The PDK used here is IHP SG13G2 with a modified .lib file: the timing, capacitance and power values were changed, while the .lef, .gds and wire RC files are unchanged. All results below are for the modified .lib, and differ from what the original PDK gives.

--- config.mk ---
export PLATFORM = ihp-sg13g2
export DESIGN_NAME = pixel_buffer
export DESIGN_NICKNAME = d
export VERILOG_FILES = /design/src/rtl/pixel_buffer.sv
export SDC_FILE = /design/constraint.sdc
export NUM_CORES = 1
export LEC_CHECK = 0
export BUFFER_PORTS_ARGS = -buffer_cell sg13g2_buf_2
export CAP_MARGIN = 20
export CORE_ASPECT_RATIO = 1.5
export CORE_MARGIN = 22
export CORE_UTILIZATION = 40
export CTS_BUF_LIST = sg13g2_buf_8
export DETAILED_ROUTE_END_ITERATION = 10
export LIB_FILES = /design/modified/sg13g2_stdcell_typ_1p20V_25C.lib
export PLACE_DENSITY = 0.56
export SLEW_MARGIN = 20
export SYNTH_ARGS = -nofsm -noshare
export SYNTH_HDL_FRONTEND = slang
export SYNTH_SLANG_ARGS = --single-unit
--- constraint.sdc ---
create_clock -name clk -period 1.07 [get_ports clk]
set_input_delay 0.1605 -clock clk [delete_from_list [all_inputs] [get_ports clk]]
set_output_delay 0.1605 -clock clk [all_outputs]
set_load 0.02 [all_outputs]
--- src/rtl/pixel_buffer.sv ---
`timescale 1ns/1ps
`default_nettype none
// =============================================================================
// pixel_buffer : elastic FIFO from shader pixel writes to the frame-buffer writer
// Optional macro PB_FRAME_DONE_EN adds an end-of-frame pop counter.  Rev 1.0
// =============================================================================
module pixel_buffer #(
  parameter int  DEPTH       = 16,
  parameter int  FULL_MARGIN = 2,
  parameter int  NUM_PIXELS  = 307200,
  parameter type pixel_buffer_entry_t = logic [42:0]
) (
  input  logic                clk,
  input  logic                rst,
  input  logic                pb_we,
  input  pixel_buffer_entry_t pb_data_out,
  output logic                pb_full,
  output logic                pb_to_fb_valid,
  output pixel_buffer_entry_t pb_to_fb_data,
  input  logic                pb_to_fb_stall,
  output logic                pb_overflow,
  output logic                frame_done
);

  localparam int AW = $clog2(DEPTH);
  localparam int CW = AW + 1;
  localparam logic [CW-1:0] DEPTH_CNT = CW'(DEPTH);
  localparam logic [CW-1:0] FULL_LVL  = CW'(DEPTH - FULL_MARGIN);

  if (DEPTH < 4 || (DEPTH & (DEPTH - 1)) != 0 || FULL_MARGIN < 0 ||
      FULL_MARGIN >= DEPTH || NUM_PIXELS < 1) begin : g_param_check
    $error("pixel_buffer: illegal parameter combination");
  end

  pixel_buffer_entry_t mem_q [DEPTH];
  logic [AW-1:0]       rd_ptr_q, rd_ptr_d;
  logic [AW-1:0]       wr_ptr_q, wr_ptr_d;
  logic [CW-1:0]       count_q, count_d;
  logic                overflow_q, overflow_d;
  logic                push, pop, drop;

  // A write into a full buffer is dropped even when the head pops this cycle,
  // so the accept decision depends only on the registered occupancy.
  always_comb begin
    push       = pb_we && (count_q != DEPTH_CNT);
    drop       = pb_we && (count_q == DEPTH_CNT);
    pop        = (count_q != '0) && !pb_to_fb_stall;
    wr_ptr_d   = push ? wr_ptr_q + AW'(1) : wr_ptr_q;
    rd_ptr_d   = pop  ? rd_ptr_q + AW'(1) : rd_ptr_q;
    overflow_d = overflow_q | drop;
    count_d    = count_q;
    case ({push, pop})
      2'b10:   count_d = count_q + CW'(1);
      2'b01:   count_d = count_q - CW'(1);
      default: count_d = count_q;
    endcase
  end

  always_ff @(posedge clk or posedge rst) begin
    if (rst) begin
      rd_ptr_q   <= '0;
      wr_ptr_q   <= '0;
      count_q    <= '0;
      overflow_q <= 1'b0;
    end else begin
      rd_ptr_q   <= rd_ptr_d;
      wr_ptr_q   <= wr_ptr_d;
      count_q    <= count_d;
      overflow_q <= overflow_d;
    end
  end

  // Storage needs no reset: an entry is only observed once count covers it.
  always_ff @(posedge clk) begin
    if (push) begin
      mem_q[wr_ptr_q] <= pb_data_out;
    end
  end

  assign pb_to_fb_valid = (count_q != '0);
  assign pb_to_fb_data  = mem_q[rd_ptr_q];
  assign pb_full        = (count_q >= FULL_LVL);
  assign pb_overflow    = overflow_q;

`ifdef PB_FRAME_DONE_EN
  localparam int FW = (NUM_PIXELS > 1) ? $clog2(NUM_PIXELS) : 1;
  localparam logic [FW-1:0] LAST_PIX = FW'(NUM_PIXELS - 1);

  logic [FW-1:0] pix_cnt_q, pix_cnt_d;
  logic          frame_done_q, frame_done_d;

  always_comb begin
    pix_cnt_d    = pix_cnt_q;
    frame_done_d = 1'b0;
    if (pop) begin
      if (pix_cnt_q == LAST_PIX) begin
        pix_cnt_d    = '0;
        frame_done_d = 1'b1;
      end else begin
        pix_cnt_d = pix_cnt_q + FW'(1);
      end
    end
  end

  always_ff @(posedge clk or posedge rst) begin
    if (rst) begin
      pix_cnt_q    <= '0;
      frame_done_q <= 1'b0;
    end else begin
      pix_cnt_q    <= pix_cnt_d;
      frame_done_q <= frame_done_d;
    end
  end

  assign frame_done = frame_done_q;
`else
  assign frame_done = 1'b0;
`endif

endmodule
`default_nettype wire

--- ihp-sg13g2_excerpts/config.mk ---
# Excerpt of ihp-sg13g2/config.mk
# The design's config.mk overrides what is set with ?=.
export DONT_USE_CELLS += \
sg13g2_lgcp_1 \
sg13g2_sighold \
sg13g2_slgcp_1 \
sg13g2_dfrbp_2
export CORE_MARGIN ?= 17.5
export PLACE_DENSITY ?= 0.65
export MIN_ROUTING_LAYER    ?= Metal2
export MAX_ROUTING_LAYER    ?= Metal5
--- ihp-sg13g2_excerpts/tech.lef ---
# Excerpt of ihp-sg13g2/lef/sg13g2_tech.lef
LAYER Metal2
  TYPE ROUTING ;
  DIRECTION VERTICAL ;
  PITCH 0.48 ;
  WIDTH 0.20 ;
END Metal2
LAYER Metal3
  TYPE ROUTING ;
  DIRECTION HORIZONTAL ;
  PITCH 0.42 ;
  WIDTH 0.20 ;
END Metal3
LAYER Metal4
  TYPE ROUTING ;
  DIRECTION VERTICAL ;
  PITCH 0.48 ;
  WIDTH 0.20 ;
END Metal4
LAYER Metal5
  TYPE ROUTING ;
  DIRECTION HORIZONTAL ;
  PITCH 0.42 ;
  WIDTH 0.20 ;
END Metal5
# Excerpt of ihp-sg13g2/lef/sg13g2_stdcell.lef
SITE CoreSite
  CLASS CORE ;
  SIZE 0.48 BY 3.78 ;
END CoreSite
--- ihp-sg13g2_excerpts/setRC.tcl ---
# Excerpt of ihp-sg13g2/setRC.tcl
# Resistance in kohm and capacitance in pF, per um of wire. Final timing uses extracted values instead.
set_layer_rc -layer Metal2 -resistance 2.53519E-03 -capacitance 1.69121E-04
set_layer_rc -layer Metal3 -resistance 1.54329E-03 -capacitance 1.82832E-04
set_layer_rc -layer Metal4 -resistance 6.31424E-04 -capacitance 1.66454E-04
set_layer_rc -layer Metal5 -resistance 6.84051E-04 -capacitance 8.57431E-05
set_wire_rc -signal -resistance 2.07259E-03 -capacitance 1.73072E-04
set_wire_rc -clock -resistance 2.48603E-03 -capacitance 1.44812E-04
--- ihp-sg13g2_excerpts/modified/cells.lib ---
/* Modified .lib (not the original IHP SG13G2 values) */
/* An excerpt, not the whole library; the values are the modified ones that the flow read. It holds,
   for a selection of cell families, the type with the most instances after synthesis of the first
   run. Some cells of the worst setup path after layout of the first run are included. Delay tables
   are given for some arcs of that path, cut to the rows and columns near its slews and loads. Where
   several tables fit an arc's edges, the slowest sets its delay; tables that set no delay on this
   path are left out. Further tables are examples, with their first few index points only. Other
   cells, attributes and tables are omitted. */
/* /design/modified/sg13g2_stdcell_typ_1p20V_25C.lib (modified) */
library (sg13g2_stdcell_typ_1p20V_25C) {
  delay_model : table_lookup;
  capacitive_load_unit (1,pf);
  leakage_power_unit : "1pW";
  time_unit : "1ns";
  voltage_unit : "1V";
  input_threshold_pct_fall : 50;
  input_threshold_pct_rise : 50;
  nom_voltage : 1.2;
  output_threshold_pct_fall : 50;
  output_threshold_pct_rise : 50;
  slew_lower_threshold_pct_fall : 20;
  slew_lower_threshold_pct_rise : 20;
  slew_upper_threshold_pct_fall : 80;
  slew_upper_threshold_pct_rise : 80;
  power_lut_template (POWER_7x7ds1) {
    variable_1 : input_transition_time;
    variable_2 : total_output_net_capacitance;
  }
  lu_table_template (TIMING_DELAY_7x7ds1) {
    variable_1 : input_net_transition;
    variable_2 : total_output_net_capacitance;
  }
  power_lut_template (passive_POWER_7x1ds1) {
    variable_1 : input_transition_time;
  }
  cell (sg13g2_a221oi_1) {
    area : 14.5152;
    cell_leakage_power : 78.928;
    pin (Y) {
      direction : "output";
      function : "!((A1*A2)+(B1*B2)+C1)";
      max_capacitance : 0.3;
    }
    pin (A1) {
      direction : "input";
      capacitance : 0.00246224;
    }
    pin (A2) {
      direction : "input";
      capacitance : 0.00249205;
    }
    pin (B1) {
      direction : "input";
      capacitance : 0.00242736;
    }
    pin (B2) {
      direction : "input";
      capacitance : 0.00250709;
    }
    pin (C1) {
      direction : "input";
      capacitance : 0.0023704;
    }
  }
  cell (sg13g2_a22oi_1) {
    area : 10.8486;
    pin (Y) {
      direction : "output";
      function : "!((A1*A2)+(B1*B2))";
      max_capacitance : 0.3;
      timing () {
        related_pin : "B2";
        timing_sense : negative_unate;
        timing_type : combinational;
        when : "(A1 * !A2)";
        cell_fall (TIMING_DELAY_7x7ds1) {
          index_1 ("0.0186, 0.0966");
          index_2 ("0.001, 0.0234");
          values ( \
            "0.0425613, 0.158065", \
            "0.0736159, 0.209615" \
          );
        }
      }
    }
    pin (A1) {
      direction : "input";
      capacitance : 0.002576;
    }
    pin (A2) {
      direction : "input";
      capacitance : 0.00256942;
    }
    pin (B1) {
      direction : "input";
      capacitance : 0.00252143;
    }
    pin (B2) {
      direction : "input";
      capacitance : 0.00250277;
    }
  }
  cell (sg13g2_and2_1) {
    area : 9.072;
    cell_leakage_power : 75.6855;
    pin (X) {
      direction : "output";
      function : "(A*B)";
      max_capacitance : 0.3;
      timing () {
        related_pin : "A";
        timing_sense : positive_unate;
        timing_type : combinational;
        cell_rise (TIMING_DELAY_7x7ds1) {
          index_1 ("0.0186, 0.0966");
          index_2 ("0.001, 0.0234");
          values ( \
            "0.0775681, 0.158046", \
            "0.11523, 0.196847" \
          );
        }
      }
    }
    pin (A) {
      direction : "input";
      capacitance : 0.00292394;
    }
    pin (B) {
      direction : "input";
      capacitance : 0.00291654;
    }
  }
  cell (sg13g2_buf_1) {
    area : 7.2576;
    cell_leakage_power : 91.5631;
    pin (X) {
      direction : "output";
      function : "A";
      max_capacitance : 0.3;
    }
    pin (A) {
      direction : "input";
      capacitance : 0.00201442;
    }
  }
  cell (sg13g2_buf_8) {
    area : 23.5872;
    pin (X) {
      direction : "output";
      function : "A";
      max_capacitance : 2.4;
      timing () {
        related_pin : "A";
        timing_sense : positive_unate;
        timing_type : combinational;
        cell_fall (TIMING_DELAY_7x7ds1) {
          index_1 ("0.0186, 0.0966");
          index_2 ("0.001, 0.1872, 0.312");
          values ( \
            "0.0434982, 0.088723, 0.113368", \
            "0.0691366, 0.115196, 0.139883" \
          );
        }
      }
    }
    pin (A) {
      direction : "input";
      capacitance : 0.00762354;
    }
  }
  cell (sg13g2_dfrbpq_1) {
    area : 48.9888;
    cell_leakage_power : 296.099;
    pin (Q) {
      direction : "output";
      function : "IQ";
      max_capacitance : 0.3;
    }
    pin (CLK) {
      direction : "input";
      capacitance : 0.00276968;
      internal_power () {
        rise_power (passive_POWER_7x1ds1) {
          index_1 ("0.0186, 0.0966");
          values ( \
            "0.0184482, 0.017803" \
          );
        }
      }
    }
    pin (D) {
      direction : "input";
      capacitance : 0.00141962;
    }
    pin (RESET_B) {
      direction : "input";
      capacitance : 0.00508666;
    }
    ff (IQ,IQN) {
      clear : "RESET_B'";
      clocked_on : "CLK";
      next_state : "D";
    }
  }
  cell (sg13g2_dfrbpq_2) {
    area : 50.8032;
    pin (Q) {
      direction : "output";
      function : "IQ";
      max_capacitance : 0.6;
      timing () {
        related_pin : "CLK";
        timing_sense : non_unate;
        timing_type : rising_edge;
        cell_fall (TIMING_DELAY_7x7ds1) {
          index_1 ("0.0186, 0.0966");
          index_2 ("0.001, 0.0468");
          values ( \
            "0.1718, 0.236044", \
            "0.210504, 0.274674" \
          );
        }
      }
    }
    pin (CLK) {
      direction : "input";
      capacitance : 0.00277906;
    }
    pin (D) {
      direction : "input";
      capacitance : 0.00142328;
    }
    pin (RESET_B) {
      direction : "input";
      capacitance : 0.00513072;
    }
    ff (IQ,IQN) {
      clear : "RESET_B'";
      clocked_on : "CLK";
      next_state : "D";
    }
  }
  cell (sg13g2_inv_1) {
    area : 5.4432;
    cell_leakage_power : 27.7214;
    pin (Y) {
      direction : "output";
      function : "!(A)";
      max_capacitance : 0.3;
      timing () {
        related_pin : "A";
        timing_sense : negative_unate;
        timing_type : combinational;
        cell_rise (TIMING_DELAY_7x7ds1) {
          index_1 ("0.0186, 0.0966, 0.174");
          index_2 ("0.001, 0.0234, 0.039");
          values ( \
            "0.0213873, 0.0882928, 0.133262", \
            "0.0414267, 0.132474, 0.179236", \
            "0.0514377, 0.167471, 0.219686" \
          );
        }
      }
    }
    pin (A) {
      direction : "input";
      capacitance : 0.00275275;
    }
  }
  cell (sg13g2_mux2_1) {
    area : 18.144;
    cell_leakage_power : 187.218;
    pin (X) {
      direction : "output";
      function : "(!S*A0)+(S*A1)";
      max_capacitance : 0.3;
      timing () {
        related_pin : "A0";
        timing_sense : positive_unate;
        timing_type : combinational;
        cell_rise (TIMING_DELAY_7x7ds1) {
          index_1 ("0.0186, 0.0966, 0.174");
          index_2 ("0.001, 0.0234");
          values ( \
            "0.080873, 0.153164", \
            "0.117227, 0.189858", \
            "0.141965, 0.215511" \
          );
        }
      }
      internal_power () {
        related_pin : "S";
        rise_power (POWER_7x7ds1) {
          index_1 ("0.0186, 0.0966, 0.174");
          index_2 ("0.001, 0.0234, 0.039");
          values ( \
            "0.015612, 0.0162667, 0.016314", \
            "0.0154549, 0.0160764, 0.0161768", \
            "0.0154013, 0.0159009, 0.0160069" \
          );
        }
      }
    }
    pin (A0) {
      direction : "input";
      capacitance : 0.00241908;
    }
    pin (A1) {
      direction : "input";
      capacitance : 0.00250961;
    }
    pin (S) {
      direction : "input";
      capacitance : 0.00439377;
    }
  }
  cell (sg13g2_nand2_1) {
    area : 7.2576;
    pin (Y) {
      direction : "output";
      function : "!(A*B)";
      max_capacitance : 0.3;
      timing () {
        related_pin : "A";
        timing_sense : negative_unate;
        timing_type : combinational;
        cell_rise (TIMING_DELAY_7x7ds1) {
          index_1 ("0.0186, 0.0966, 0.174");
          index_2 ("0.001, 0.0234");
          values ( \
            "0.0159026, 0.0608022", \
            "0.0305939, 0.0906591", \
            "0.0379255, 0.114316" \
          );
        }
      }
    }
    pin (A) {
      direction : "input";
      capacitance : 0.0034054;
    }
    pin (B) {
      direction : "input";
      capacitance : 0.00351418;
    }
  }
  cell (sg13g2_nand2b_1) {
    area : 9.072;
    cell_leakage_power : 74.5984;
    pin (Y) {
      direction : "output";
      function : "!(!A_N*B)";
      max_capacitance : 0.3;
    }
    pin (A_N) {
      direction : "input";
      capacitance : 0.00264577;
    }
    pin (B) {
      direction : "input";
      capacitance : 0.00356994;
    }
  }
  cell (sg13g2_nor3_1) {
    area : 9.072;
    cell_leakage_power : 43.7387;
    pin (Y) {
      direction : "output";
      function : "!(A+B+C)";
      max_capacitance : 0.3;
      timing () {
        related_pin : "A";
        timing_sense : negative_unate;
        timing_type : combinational;
        cell_rise (TIMING_DELAY_7x7ds1) {
          index_1 ("0.0186, 0.0966, 0.174");
          index_2 ("0.001, 0.0234, 0.039");
          values ( \
            "0.0591103, 0.212214, 0.317349", \
            "0.0788018, 0.233298, 0.338763", \
            "0.0907607, 0.250006, 0.355636" \
          );
        }
      }
    }
    pin (A) {
      direction : "input";
      capacitance : 0.00340241;
    }
    pin (B) {
      direction : "input";
      capacitance : 0.00341515;
    }
    pin (C) {
      direction : "input";
      capacitance : 0.0032756;
    }
  }
  cell (sg13g2_o21ai_1) {
    area : 9.072;
    cell_leakage_power : 81.0496;
    pin (Y) {
      direction : "output";
      function : "!((A1+A2)*B1)";
      max_capacitance : 0.3;
      timing () {
        related_pin : "B1";
        timing_sense : negative_unate;
        timing_type : combinational;
        when : "(!A1 * A2)";
        cell_fall (TIMING_DELAY_7x7ds1) {
          index_1 ("0.0186, 0.0966");
          index_2 ("0.001, 0.0234");
          values ( \
            "0.0296165, 0.121658", \
            "0.0497791, 0.159958" \
          );
        }
      }
      internal_power () {
        related_pin : "B1";
        rise_power (POWER_7x7ds1) {
          index_1 ("0.0186, 0.0966, 0.174");
          index_2 ("0.001, 0.0234");
          values ( \
            "0.00260647, 0.00339688", \
            "0.00237043, 0.00303362", \
            "0.00259863, 0.00281099" \
          );
        }
      }
    }
    pin (A1) {
      direction : "input";
      capacitance : 0.00377614;
    }
    pin (A2) {
      direction : "input";
      capacitance : 0.00374147;
    }
    pin (B1) {
      direction : "input";
      capacitance : 0.00359479;
    }
  }
  cell (sg13g2_or2_1) {
    area : 9.072;
    cell_leakage_power : 88.4691;
    pin (X) {
      direction : "output";
      function : "(A+B)";
      max_capacitance : 0.3;
      timing () {
        related_pin : "A";
        timing_sense : positive_unate;
        timing_type : combinational;
        cell_rise (TIMING_DELAY_7x7ds1) {
          index_1 ("0.0186, 0.0966, 0.174");
          index_2 ("0.001, 0.0234, 0.039");
          values ( \
            "0.0586214, 0.127235, 0.172405", \
            "0.0972716, 0.166429, 0.211655", \
            "0.122197, 0.192259, 0.237441" \
          );
        }
      }
    }
    pin (A) {
      direction : "input";
      capacitance : 0.00246875;
    }
    pin (B) {
      direction : "input";
      capacitance : 0.00229712;
    }
  }
  cell (sg13g2_tiehi) {
    area : 7.2576;
    cell_leakage_power : 44.7109;
    pin (L_HI) {
      direction : "output";
      function : "1";
    }
  }
  cell (sg13g2_xnor2_1) {
    area : 14.5152;
    cell_leakage_power : 85.6975;
    pin (Y) {
      direction : "output";
      function : "!(A^B)";
      max_capacitance : 0.3;
      timing () {
        related_pin : "A";
        timing_sense : non_unate;
        timing_type : combinational;
        cell_rise (TIMING_DELAY_7x7ds1) {
          index_1 ("0.0186, 0.0966, 0.174");
          index_2 ("0.001, 0.0234");
          values ( \
            "0.0435169, 0.149132", \
            "0.0655502, 0.174866", \
            "0.0792378, 0.197094" \
          );
        }
      }
    }
    pin (A) {
      direction : "input";
      capacitance : 0.00477852;
    }
    pin (B) {
      direction : "input";
      capacitance : 0.00432506;
    }
  }
}
Results with the modified .lib:
# ---- After elaboration in Yosys (flattened, before gate mapping)
# Memories as Yosys holds them, arrays and structs flattened.
# Cells that the tools add are included.
dict set report classes {
  reduce_logical 6
  n_bitwise 1
  eq_ne 4
  n_mux 3
  div 0
  addsub 4
  mul 0
  shifts 0
  magnitude_cmp 1
}
# op n
set ops {}
lappend ops {{$pmux W5 S2} 1}
lappend ops {{$add A4 B1 Y4 const B} 2}
lappend ops {{$add A5 B1 Y5 const B} 1}
lappend ops {{$eq A5 B5 Y1 const B} 1}
lappend ops {{$ge A5 B4 Y1 const B} 1}
lappend ops {{$ne A5 B5 Y1 const B} 1}
lappend ops {{$reduce_bool A5 Y1} 1}
lappend ops {{$sub A5 B1 Y5 const B} 1}
lappend ops {{$logic_and A1 B1 Y1} 3}
lappend ops {{$eq A2 B1 Y1 const B} 1}
lappend ops {{$eq A2 B2 Y1 const B} 1}
lappend ops {{$mux W1} 2}
lappend ops {{$reduce_bool A2 Y1} 1}
lappend ops {{$logic_not A1 Y1} 1}
lappend ops {{$or A1 B1 Y1} 1}
dict set report word_totals {
  register_bits 14
  n_memories 1
  mem_bits_rw 688
  elab_cells 24
  latchBits 0
  mem_bits_ro 0
  in_bits 47
  output_inout_bits 47
}
# memory depth width rd rd_clocked_by_memory_dff write_ports line_no
set mem_list {}
lappend mem_list {mem_q 16 43 1 0 1 35} ;# pixel_buffer_entry_t mem_q [DEPTH];

# ---- Depth between registers and ports, before layout
# Gate-level depths: netlist of the first run.
dict set report depth {
  word_depth 4
  depth_mapped 10
  ltp_nobuf 5
}

# ---- Worst setup path before layout of the first run
# No wires, ideal clock.
dict set report synth_path {
  path_kind {reg-to-output}
  startpoint {register rd_ptr_q[0]}
  endpoint {output pb_to_fb_data[33] (netlist bit)}
  slack_ns -0.138
  arrival_time_ns 1.048
  stages_incl_launch_ff 8
  n_path_buf 5
  t_required_ns 0.910
  cell_sequence {dfrbpq_1 -> buf_1 -> buf_4 -> buf_4 -> buf_4 -> buf_2 -> mux4_1 -> mux4_1}
}
# item line_no
set synth_lines {}
lappend synth_lines {{start, declared} 36} ;# logic [AW-1:0] rd_ptr_q, rd_ptr_d;
lappend synth_lines {{start signal, assigned} 66} ;# rd_ptr_q <= rd_ptr_d;
lappend synth_lines {{end, declared} 19} ;# output pixel_buffer_entry_t pb_to_fb_data,

# ---- The excerpt's cells in the synthesized netlist of the first run
# lib_cell n area_um2
set synth_cells_by_type {}
lappend synth_cells_by_type {mux2_1 707 12827.8}
lappend synth_cells_by_type {dfrbpq_1 702 34390.1}
lappend synth_cells_by_type {o21ai_1 145 1315.4}
lappend synth_cells_by_type {buf_1 122 885.4}
lappend synth_cells_by_type {nand2b_1 112 1016.1}
lappend synth_cells_by_type {nand2_1 60 435.5}
lappend synth_cells_by_type {a221oi_1 39 566.1}
lappend synth_cells_by_type {a22oi_1 25 271.2}
lappend synth_cells_by_type {nor3_1 18 163.3}
lappend synth_cells_by_type {buf_8 13 306.6}
lappend synth_cells_by_type {xnor2_1 7 101.6}
lappend synth_cells_by_type {and2_1 5 45.4}
lappend synth_cells_by_type {inv_1 5 27.2}
lappend synth_cells_by_type {or2_1 2 18.1}
lappend synth_cells_by_type {tiehi 1 7.3}
lappend synth_cells_by_type {{types not in the excerpt (21)} 356 7685.8}
lappend synth_cells_by_type {total 2319 60063.0}

# ---- Cell delays on the worst setup path of the routed design of the first run
# With extracted wires. A load is pins plus wire; the timer also models wire resistance, so a delay can differ from the table's value at that load.
dict set report layout_launch {
  path_kind {reg-to-output}
  launch_clock_arrival_ns 0.2524
}
# lib_cell pins edge_in_out wire_delay_in_ns input_transition_ns load_cap_pF arc_delay_ns
set layout_arcs {}
lappend layout_arcs {dfrbpq_2 {CLK to Q} {rise to fall} 0.0000 0.0234 0.0118 0.1894}
lappend layout_arcs {buf_8 {A to X} {fall to fall} 0.0001 0.0325 0.0565 0.0611}
lappend layout_arcs {buf_16 {A to X} {fall to fall} 0.0011 0.0248 0.0783 0.0545}
lappend layout_arcs {buf_16 {A to X} {fall to fall} 0.0005 0.0205 0.0416 0.0490}
lappend layout_arcs {buf_16 {A to X} {fall to fall} 0.0005 0.0162 0.0320 0.0465}
lappend layout_arcs {buf_8 {A to X} {fall to fall} 0.0006 0.0150 0.0100 0.0445}
lappend layout_arcs {nand2b_1 {B to Y} {fall to rise} 0.0001 0.0133 0.0046 0.0242}
lappend layout_arcs {o21ai_1 {B1 to Y} {rise to fall} 0.0000 0.0220 0.0036 0.0412}
lappend layout_arcs {a221oi_1 {B2 to Y} {fall to rise} 0.0000 0.0385 0.0121 0.2634}
lappend layout_arcs {buf_2 {A to X} {rise to rise} 0.0002 0.2599 0.0114 0.1063}
lappend layout_arcs {a22oi_1 {B2 to Y} {rise to fall} 0.0001 0.0301 0.0042 0.0640}
lappend layout_arcs {nand2_1 {A to Y} {fall to rise} 0.0000 0.0644 0.0070 0.0389}
lappend layout_arcs {buf_2 {A to X} {rise to rise} 0.0001 0.0326 0.0239 0.0674}
dict set report layout_capture {
  arrival_time_ns 1.3066
  t_required_ns 0.9095
  slack_ns -0.3971
}

Results with the modified .lib:
==> out/metrics.cfg, run 1 <==
[worst_setup_path]
critPathMaxFanout = 5
cp-start-kind = flip-flop
timing.rr.start = count_q[2]
end_kind = primary output
crit_required_ps = 910
r2r-end = mem_q[14][3]
r2r_slack_ps = -160
setup.worst_path.class = flip-flop to primary output
reg2reg_depth = 10
cp_data_arrival_time_ps = 1310

[min_path]
hp-class = input port to flip-flop
hp-start = pb_data_out[41]
min_to = mem_q[0][41]
whs_path_depth = 2

[placed_design]
port_buffers = 92
gp_congestion = 0.482
hpwl_um = 92200
pre_cts_ws_ps = -292

[sta]
max_slew_margin_pct = 89.6
holdWs_ps = 97.7
period_minus_slack_ps = 1470
timing_hold_violations_final = 0
drv_fanout = 1
skew_ps = 9.63
post-route-period-util_pct = 137
setup_viol = 726
tightest_slew_ps = 260
setup_ws_ps = -397
drv_slew = 0
rsz0062_at_grt = true
fmax_mhz = 682

[power_and_ir_drop]
pwr-share-comb_pct = 32.8
pwr-share-clk_pct = 9.2
p_sw_share_pct = 16.8
p_per_area_nw_per_um2 = 2020
p_switching_uw = 26800
ir_drop_mv = 27.7
seq_power_share_pct = 57.9
power.leakage_uw = 3.86
intPower_uw = 133000

[drt]
drc_errors = 0
drt-metal2-wl_um = 73600
wl_metal4_um = 1310
wirelength_um = 125000
wl_per_cell_um = 34.7
vias_per_cell = 5.83
drt_iter0_markers = 874
postRouteAntennaNets = 0
vias = 21100
route.metal3.wl_um = 50400
highest_layer = Metal4
dr.pass1.iters = 5

[status]
status = complete, but fails checks
violations = fanout limit, setup timing

[synthesis]
synth_cells = 2319
syn_avg_cell_area_um2 = 25.9
yosys_warnings = 1
synth.ff_latch_count = 702
synth_flop_cell = dfrbpq_1
synthDistinctLibCells = 36
ys_seq_area_share_pct = 57.3
synth_area_um2 = 60100

[grt]
grtUsageTotal_pct = 8.53
grt_max_degree = 17
grt_overflow = 0
grt_first_pass_wirelength_um = 183000
antenna_found_initial = 0
grt_pass1_vias = 22800

[clocking]
cts.clk_slew.worst_paths_ps = 20
cts_sinks = 702
cts_tree = built
numCtsBuffers = 106
cts_buffer_depth = 3
cts-root-buf = buf_8
cts_hold_buf = 0
worstSkewPairLatency_ps = 260
htreeDepth = 4

[floorplanning]
core-area_um2 = 149000
fp-row-count = 125
die_y_um = 519
chipWidth_um = 360
die-area_um2 = 187000
ioPinCount = 94
start_util_pct = 40.2
taps = 0

[final_layout]
drive_above_1_share_pct = 19.7
diodes = 0
nets = 3652
final_util_pct = 53.0
syn_to_final_growth_pct = 31.8

[run]
cap_violations = 0

[how the worst max path moves through the flow]
stage                                   end        start  cells after the start  slack [ps]
after floorplan               mem_q[14][10]   count_q[2]                      9         -40
after global placement    pb_to_fb_data[15]  rd_ptr_q[0]                     11        -190
after detailed placement  pb_to_fb_data[24]  rd_ptr_q[0]                     10        -290
after CTS                  pb_to_fb_data[9]  rd_ptr_q[0]                     10        -460
after global routing       pb_to_fb_data[9]  rd_ptr_q[0]                     10        -560
final                     pb_to_fb_data[15]  rd_ptr_q[0]                     12        -400
[Yosys cell counts (13+ instances only)]
cell | n | area, um^2
nor2_1 | 16 | 116
a21oi_1 | 34 | 308
nand2_1 | 60 | 435
a221oi_1 | 39 | 566
a22oi_1 | 25 | 271
buf_2 | 57 | 517
buf_8 | 13 | 307
buf_1 | 122 | 885
nand2b_1 | 112 | 1020
nor3_1 | 18 | 163
dfrbpq_1 | 702 | 34400
mux2_1 | 707 | 12800
mux4_1 | 117 | 4460
nand3_1 | 23 | 209
buf_16 | 20 | 907
buf_4 | 52 | 755
o21ai_1 | 145 | 1320
nor2b_1 | 14 | 127
[power groups by stage]
stage                     Sequential (uW)  Clock (uW)  Combinational (uW)
after CTS                           92500       14900               50200
final                               92400       14700               52300
after detailed placement            92900           0               45900
after floorplan                     91000           0               34400
after global routing                93300       15900               55500
after global placement              92300           0               45600
[repair_timing]
action | 4_1_cts | 5_1_grt
setup buffers | 63 | 113
pin swaps | 84 | 72
gates resized for setup | 302 | 234
endpoints found under the hold margin | 0 | 0
endpoints found under the setup margin | 731 | 737
[layout by cell type (no fill, tap or decap), types with 16 or more instances in the layout]
cell and count:
tiehi 688, dfrbpq_1 697, o21ai_1 145, buf_2 190, nand2b_1 112, a21oi_2 27, buf_4 28, nand2_1 50
buf_1 231, mux4_1 117, a22oi_1 25, nand3_1 23, a221oi_1 39, buf_8 260, buf_16 160, mux2_1 707
nor3_1 16
[area by class of cell]
type	count	area, um^2
clock buffers	114	2690
clock inverters	2	23.6
fillers	7715	70100
inverters	10	67.1
multi-input cells	1341	22500
flip-flops and latches	702	34400
tie cells	689	5000
repair buffers	755	14500
[per-stage QoR]
stage          instance area, um^2  cells  setup TNS (ps)  power (uW)
6_report                     79100   3613          -68250      159000
5_1_grt                      79100   3613         -126340      165000
4_1_cts                      76300   3534          -84200      158000
3_5_place_dp                 69400   3356          -59140      139000
3_3_place_gp                 69400   3355          -53500      138000
2_1_floorplan                65700   3006           -3300      125000
[flip-flops by register name, summed over array words and instances, names as in the netlist]
name         count
rd_ptr_q         4
wr_ptr_q         4
pb_overflow      1
mem_q          688
count_q          5
[cells by family after synthesis]
logic type                synth area share, %
AOI/OAI and AO/OA                        4.17
xor gates and xnor gates                0.217
buffers and inverters                    5.72
DFF                                      57.3
muxes                                    28.8
other                                  0.0242
and+or+nand+nor                          3.83
[worst max-delay path, cell delays in order (launching register included)]
cell,delay (ps)
dfrbpq_2,190
buf_8,60
buf_16,50
buf_16,50
buf_16,50
buf_8,40
nand2b_1,20
o21ai_1,40
a221oi_1,260
buf_2,110
a22oi_1,60
nand2_1,40
buf_2,70
[metal layers]
metal,up-vias,track usage (%)
Metal4,0,0.118
Metal1,11000,-
Metal5,-,0
Metal3,210,12.6
Metal2,9853,22.4
Note: power is estimated with default switching activity, not from simulation.
==> run 2, diff against run 1 <==
- CTS_CLUSTER_DIAMETER: unset -> 120
- PLACE_DENSITY: 0.56 -> unset
- PLACE_DENSITY_LB_ADDON: unset -> 0.2
Results with the modified .lib:
==> run 2 against run 1 <==
Net effect:
- the run still ends with fanout limit, setup timing unresolved
- final area up 0.22%
- worst setup slack worse by 25 ps
- die area unchanged
- routed wire length down 0.46%
- critical path depth down 2
- first-iteration DRC count up 6.2%
- global-route usage down 0.082 points
- largest cell class unchanged
- critical endpoint is now pb_to_fb_data[28]
- flip-flop and latch count unchanged
- utilization up 0.12 points
- clock power about the same
- hold slack worse by 0.59 ps
==> out/metrics.cfg, run 2 (same netlist as run 1, synthesis figures left out) <==
[status]
status = complete, but fails checks
violations = fanout limit, setup timing

[worst_setup_path]
cp_data_arrival_time_ps = 1330
crit_required_ps = 910
crit_slowest_cell = a221oi_1
slowest_delay_ps = 250
end_kind = primary output
setup.worst_path.class = flip-flop to primary output
cp-start-kind = flip-flop
crit_path_cell_trace = buf_8 -> buf_16 -> buf_16 -> nand2b_1 -> o21ai_1 -> a221oi_1 -> buf_2 -> o21ai_1 -> a21oi_2 -> buf_2
critPathMaxFanout = 8

[sta]
drv_fanout = 1
fmax_mhz = 670
timing_hold_violations_final = 0
skew_ps = 10.5
max_slew_margin_pct = 88.1
setup_viol = 731
drv_slew = 0
rsz0062_at_grt = true
tightest_slew_ps = 298
period_minus_slack_ps = 1490
setup_ws_ps = -422
post-route-period-util_pct = 139

[drt]
drt_iter0_markers = 928
vias = 21100
drc_errors = 0
vias_per_cell = 5.84
postRouteAntennaNets = 0
wl_per_cell_um = 34.5
dr.pass1.iters = 5
wirelength_um = 125000

[grt]
grtUsageTotal_pct = 8.45
grt_max_degree = 17
grt_overflow = 0
grt_first_pass_wirelength_um = 182000
antenna_found_initial = 0
grt_pass1_vias = 22800

[placed_design]
hpwl_um = 90100
pre_cts_ws_ps = -260
dp.cells = 3348
gp_congestion = 0.483
port_buffers = 92

[final_layout]
drive_above_1_share_pct = 19.4
syn_to_final_growth_pct = 32.1
final_common_cell = mux2_1
nets = 3653
stdcell_count = 3613
diodes = 0
final_cell_mix = 707 x mux2_1, 697 x dfrbpq_1, 688 x tiehi
top_register = mem_q
largest_reg_flops = 688
reg_top3 = mem_q (688), count_q (5)
fill_cells = 7604

[power_and_ir_drop]
p_switching_uw = 26900
pwr-share-clk_pct = 9.1
power.leakage_uw = 3.87
ir_drop_mv = 30.2
pwr-share-comb_pct = 33.2
seq_power_share_pct = 57.7
p_per_area_nw_per_um2 = 2020
p_sw_share_pct = 16.8
intPower_uw = 133000

[clocking]
cts_sinks = 702
cts.clk_slew.worst_paths_ps = 20
numCtsBuffers = 105
htreeDepth = 4
cts_tree = built
worstSkewPairLatency_ps = 250
cts_buffer_depth = 3
cts-root-buf = buf_8

[floorplanning]
chipWidth_um = 360
die_y_um = 519
die-area_um2 = 187000
ioPinCount = 94
start_util_pct = 40.2
taps = 0
core-area_um2 = 149000
fp-row-count = 125

[run]
cap_violations = 0

[min_path]
hp-class = input port to flip-flop

## run 2: cell count changes in the layout (fill, tap and decap cells not counted), moves of 10 or more
cell	change
buf_8	-13
buf_1	+18
buf_2	-13
buf_16	+10
## run 2: area by class of cell
cell class / count / area (um^2) / area share, %
sequential: 702 / 34400 / 43.4
tie: 689 / 5000 / 6.30
multi-input combinational: 1341 / 22500 / 28.4
inverter: 10 / 67.1 / 0.0846
clock buffer: 113 / 2670 / 3.36
clock inverter: 1 / 7.26 / 0.00915
timing repair buffer: 757 / 14700 / 18.5
## run 2: per-stage QoR
stage / setup TNS [ps] / hold slack (ps) / util [%] / cell area [um^2] / total power [uW]
detailed placement: -97710 / 263 / 46.2 / 69000 / 138000
CTS: -106480 / 13.2 / 49.8 / 74400 / 157000
global placement: -95240 / 260 / 46.2 / 69000 / 137000
floorplan: -3300 / 299 / - / 65700 / 125000
finish: -103230 / 97.1 / 53.2 / 79300 / 160000
global route: -155800 / 21.2 / 53.2 / 79300 / 165000
## run 2: critical path, delay by kind of cell, from the launching register on
kind	cells	cell delay, ps
buf+inv	5	350
flops	1	200
simple gates	1	30
compound gates	4	480
## run 2: worst paths after layout
path / from / to / slack [ps] / depth (start not counted)
max: rd_ptr_q[0] / pb_to_fb_data[28] / -420 / 10
min: pb_data_out[40] / mem_q[15][40] / 100 / 2
max reg2reg: count_q[2] / mem_q[4][10] / -220 / 11
min reg2reg: pb_overflow / pb_overflow / 270 / 1
max in group asynchronous: rst / rd_ptr_q[3] / 630 / 3
min in group asynchronous: rst / count_q[3] / 310 / 2
## run 2: what timing repair did
action	CTS	global route
hold buffers	0	1
endpoints found under the hold margin	0	1
pin swaps	86	81
gates resized for setup	231	329
setup endpoints to repair	732	737
setup buffers	59	114
## run 2: per-layer routing
metal	track usage [%]	routed length (um)	vias up	part of all wire (%)
Metal2	21.8	72000	9842	58
Metal3	12.7	50400	258	40
Metal4	0.152	2230	0	1.8
Metal5	0	0	-	0
Metal1	-	-	11000	-
## run 2: power groups by stage
stage	Clock (uW)	Combinational (uW)	Sequential, uW
after floorplan	0	34400	91000
after global placement	0	44800	92300
after detailed placement	0	45100	92900
after CTS	14800	49400	92400
after global routing	15700	56300	93300
final	14600	53200	92400
==> run 3, diff against run 2 <==
--- a/config.mk
+++ b/config.mk
@@ -10,3 +10,3 @@
 export CORE_ASPECT_RATIO = 1.5
-export CORE_MARGIN = 22
+export CORE_MARGIN = 35
 export CORE_UTILIZATION = 40
--- a/constraint.sdc
+++ b/constraint.sdc
@@ -3,2 +3,2 @@
 set_output_delay 0.1605 -clock clk [all_outputs]
-set_load 0.02 [all_outputs]
+set_load 0.1 [all_outputs]
Results with the modified .lib:
==> run 3 against run 2 <==
Net effect:
- first-iteration DRC count shrank 9.9%
- sequential share of layout area grew 0.44 points
- clock power is essentially flat
- non-clock buffer count shrank 17
- the run still ends with fanout limit, setup timing unresolved
- flip-flop and latch count is the same
- worst setup slack lost 100 ps
- maximum frequency shrank 6.4%
- count of clock-buffer cells in the layout is the same
- cell count shrank 0.47%
- hold slack lost 9.0 ps
==> out/metrics.cfg, run 3 (same netlist as run 1, synthesis figures left out) <==
[final_layout]
diodes = 0
largest_reg_flops = 688
fill_cells = 7659
final_cell_mix = 706 x mux2_1, 698 x dfrbpq_1, 688 x tiehi
top_register = mem_q
stdcell_count = 3596
final_common_cell = mux2_1
drive_above_1_share_pct = 19.4
syn_to_final_growth_pct = 30.7
reg_top3 = mem_q (688), count_q (5)
nets = 3636
final_util_pct = 53.0

[floorplanning]
taps = 0
core-area_um2 = 148000
die_y_um = 545
die-area_um2 = 210000
start_util_pct = 40.5
ioPinCount = 94
fp-row-count = 124
chipWidth_um = 386

[placed_design]
port_buffers = 92
dp.cells = 3376
hpwl_um = 93500
gp_congestion = 0.482

[drt]
postRouteAntennaNets = 0
highest_layer = Metal5
wl_per_cell_um = 35.2
vias = 21200
dr.pass1.iters = 4
wirelength_um = 127000
drt_iter0_markers = 836
drt-metal2-wl_um = 73500
drc_errors = 0
route.metal3.wl_um = 51500
vias_per_cell = 5.90
wl_metal4_um = 1570

[sta]
drv_fanout = 1
max_slew_margin_pct = 84.1
period_minus_slack_ps = 1590
setup_ws_ps = -525
tightest_slew_ps = 398
drv_slew = 0
fmax_mhz = 627
tns_ps = -119450
skew_ps = 5.44
setup_viol = 735
timing_hold_violations_final = 0
post-route-period-util_pct = 149
rsz0062_at_grt = true

[clocking]
numCtsBuffers = 105
cts_buffer_depth = 3
htreeDepth = 4
cts_sinks = 702
cts.clk_slew.worst_paths_ps = 20
cts-root-buf = buf_8
worstSkewPairLatency_ps = 250
cts_tree = built

[worst_setup_path]
cp_data_arrival_time_ps = 1430
slowest_delay_ps = 370
end_kind = primary output
crit_path_cell_trace = buf_8 -> and2_2 -> buf_1 -> a221oi_1 -> buf_4 -> a22oi_1 -> nand2_2 -> buf_8
crit_slowest_cell = a221oi_1
timing.rr.start = count_q[2]
crit_required_ps = 910
critPathBufInv = 4
cp-startpoint = rd_ptr_q[1]
setup.worst_path.class = flip-flop to primary output
cp-start-kind = flip-flop
crit_family = compound AO/OA/AOI/OAI gates
cpMostUsedCell = buf_8
critPathMaxFanout = 7

[power_and_ir_drop]
p_total_uw = 169000
power.leakage_uw = 3.83
p_per_area_nw_per_um2 = 2150
ir_drop_mv = 35.1

[status]
status = complete, but fails checks
violations = fanout limit, setup timing

[min_path]
hp-class = input port to flip-flop
hp-start = pb_data_out[41]

[grt]
grt_first_pass_wirelength_um = 185000
antenna_found_initial = 0
grt_max_degree = 17
grt_pass1_vias = 23000
grt_overflow = 0
grtUsageTotal_pct = 7.70

[run]
cap_violations = 0

run 3: changes by cell type in the layout (fill, tap and decap cells not counted), moves of 3 or more:
| cell | delta |
|---|---|
| buf_2 | -26 |
| buf_16 | -37 |
| buf_1 | -6 |
| a21oi_1 | +3 |
| nand2_2 | +12 |
| a21oi_2 | -3 |
| buf_8 | +43 |
| nand2_1 | -12 |
| buf_4 | +10 |
run 3: power by group:
part	switching, uW	internal [uW]	total, uW
sequential	4140	88300	92400
clock	6570	8040	14600
combinational	22700	39000	61700
total	33400	135000	169000
run 3: area by class of cell:
class | count | area, um^2 | share of cell area [%]
Sequential cell | 702 | 34400 | 43.8
Multi-Input combinational cell | 1341 | 22500 | 28.7
Timing Repair Buffer | 740 | 13900 | 17.7
Tie cell | 689 | 5000 | 6.37
Clock buffer | 113 | 2670 | 3.39
Inverter | 10 | 70.8 | 0.0901
Clock inverter | 1 | 7.26 | 0.00924
run 3: what timing repair did:
action / 4_1_cts / 5_1_grt
gates cloned: 0 / 0
hold buffers: 0 / 0
hold endpoints to repair: 0 / 0
pin swaps: 70 / 54
resized for setup: 270 / 153
setup endpoints to repair: 733 / 739
setup buffers: 56 / 75
run 3: worst paths after layout:
kind	end	slack, ps	depth (start not counted)
worst max-delay path	pb_to_fb_data[3]	-520	8
worst min-delay path	mem_q[15][41]	90	2
worst max register to register	mem_q[2][13]	-220	10
worst min register to register	pb_overflow	260	1
max in group asynchronous	rd_ptr_q[2]	670	3
min in group asynchronous	count_q[3]	250	2
run 3: stage by stage:
step | instance area (um^2) | hold WS (ps) | worst slack, ps
after floorplan | 66300 | 299 | -485
after global placement | 70100 | 256 | -321
after detailed placement | 70100 | 260 | -314
after CTS | 76600 | 39.1 | -560
after global routing | 78500 | 21.2 | -663
final | 78500 | 88.2 | -525
run 3: routing by layer:
layer	vias to the layer above	GRT usage, %
Metal2	9981	20.0
Metal3	264	11.6
Metal4	2	0.0119
Metal1	11000	-
Metal5	-	0
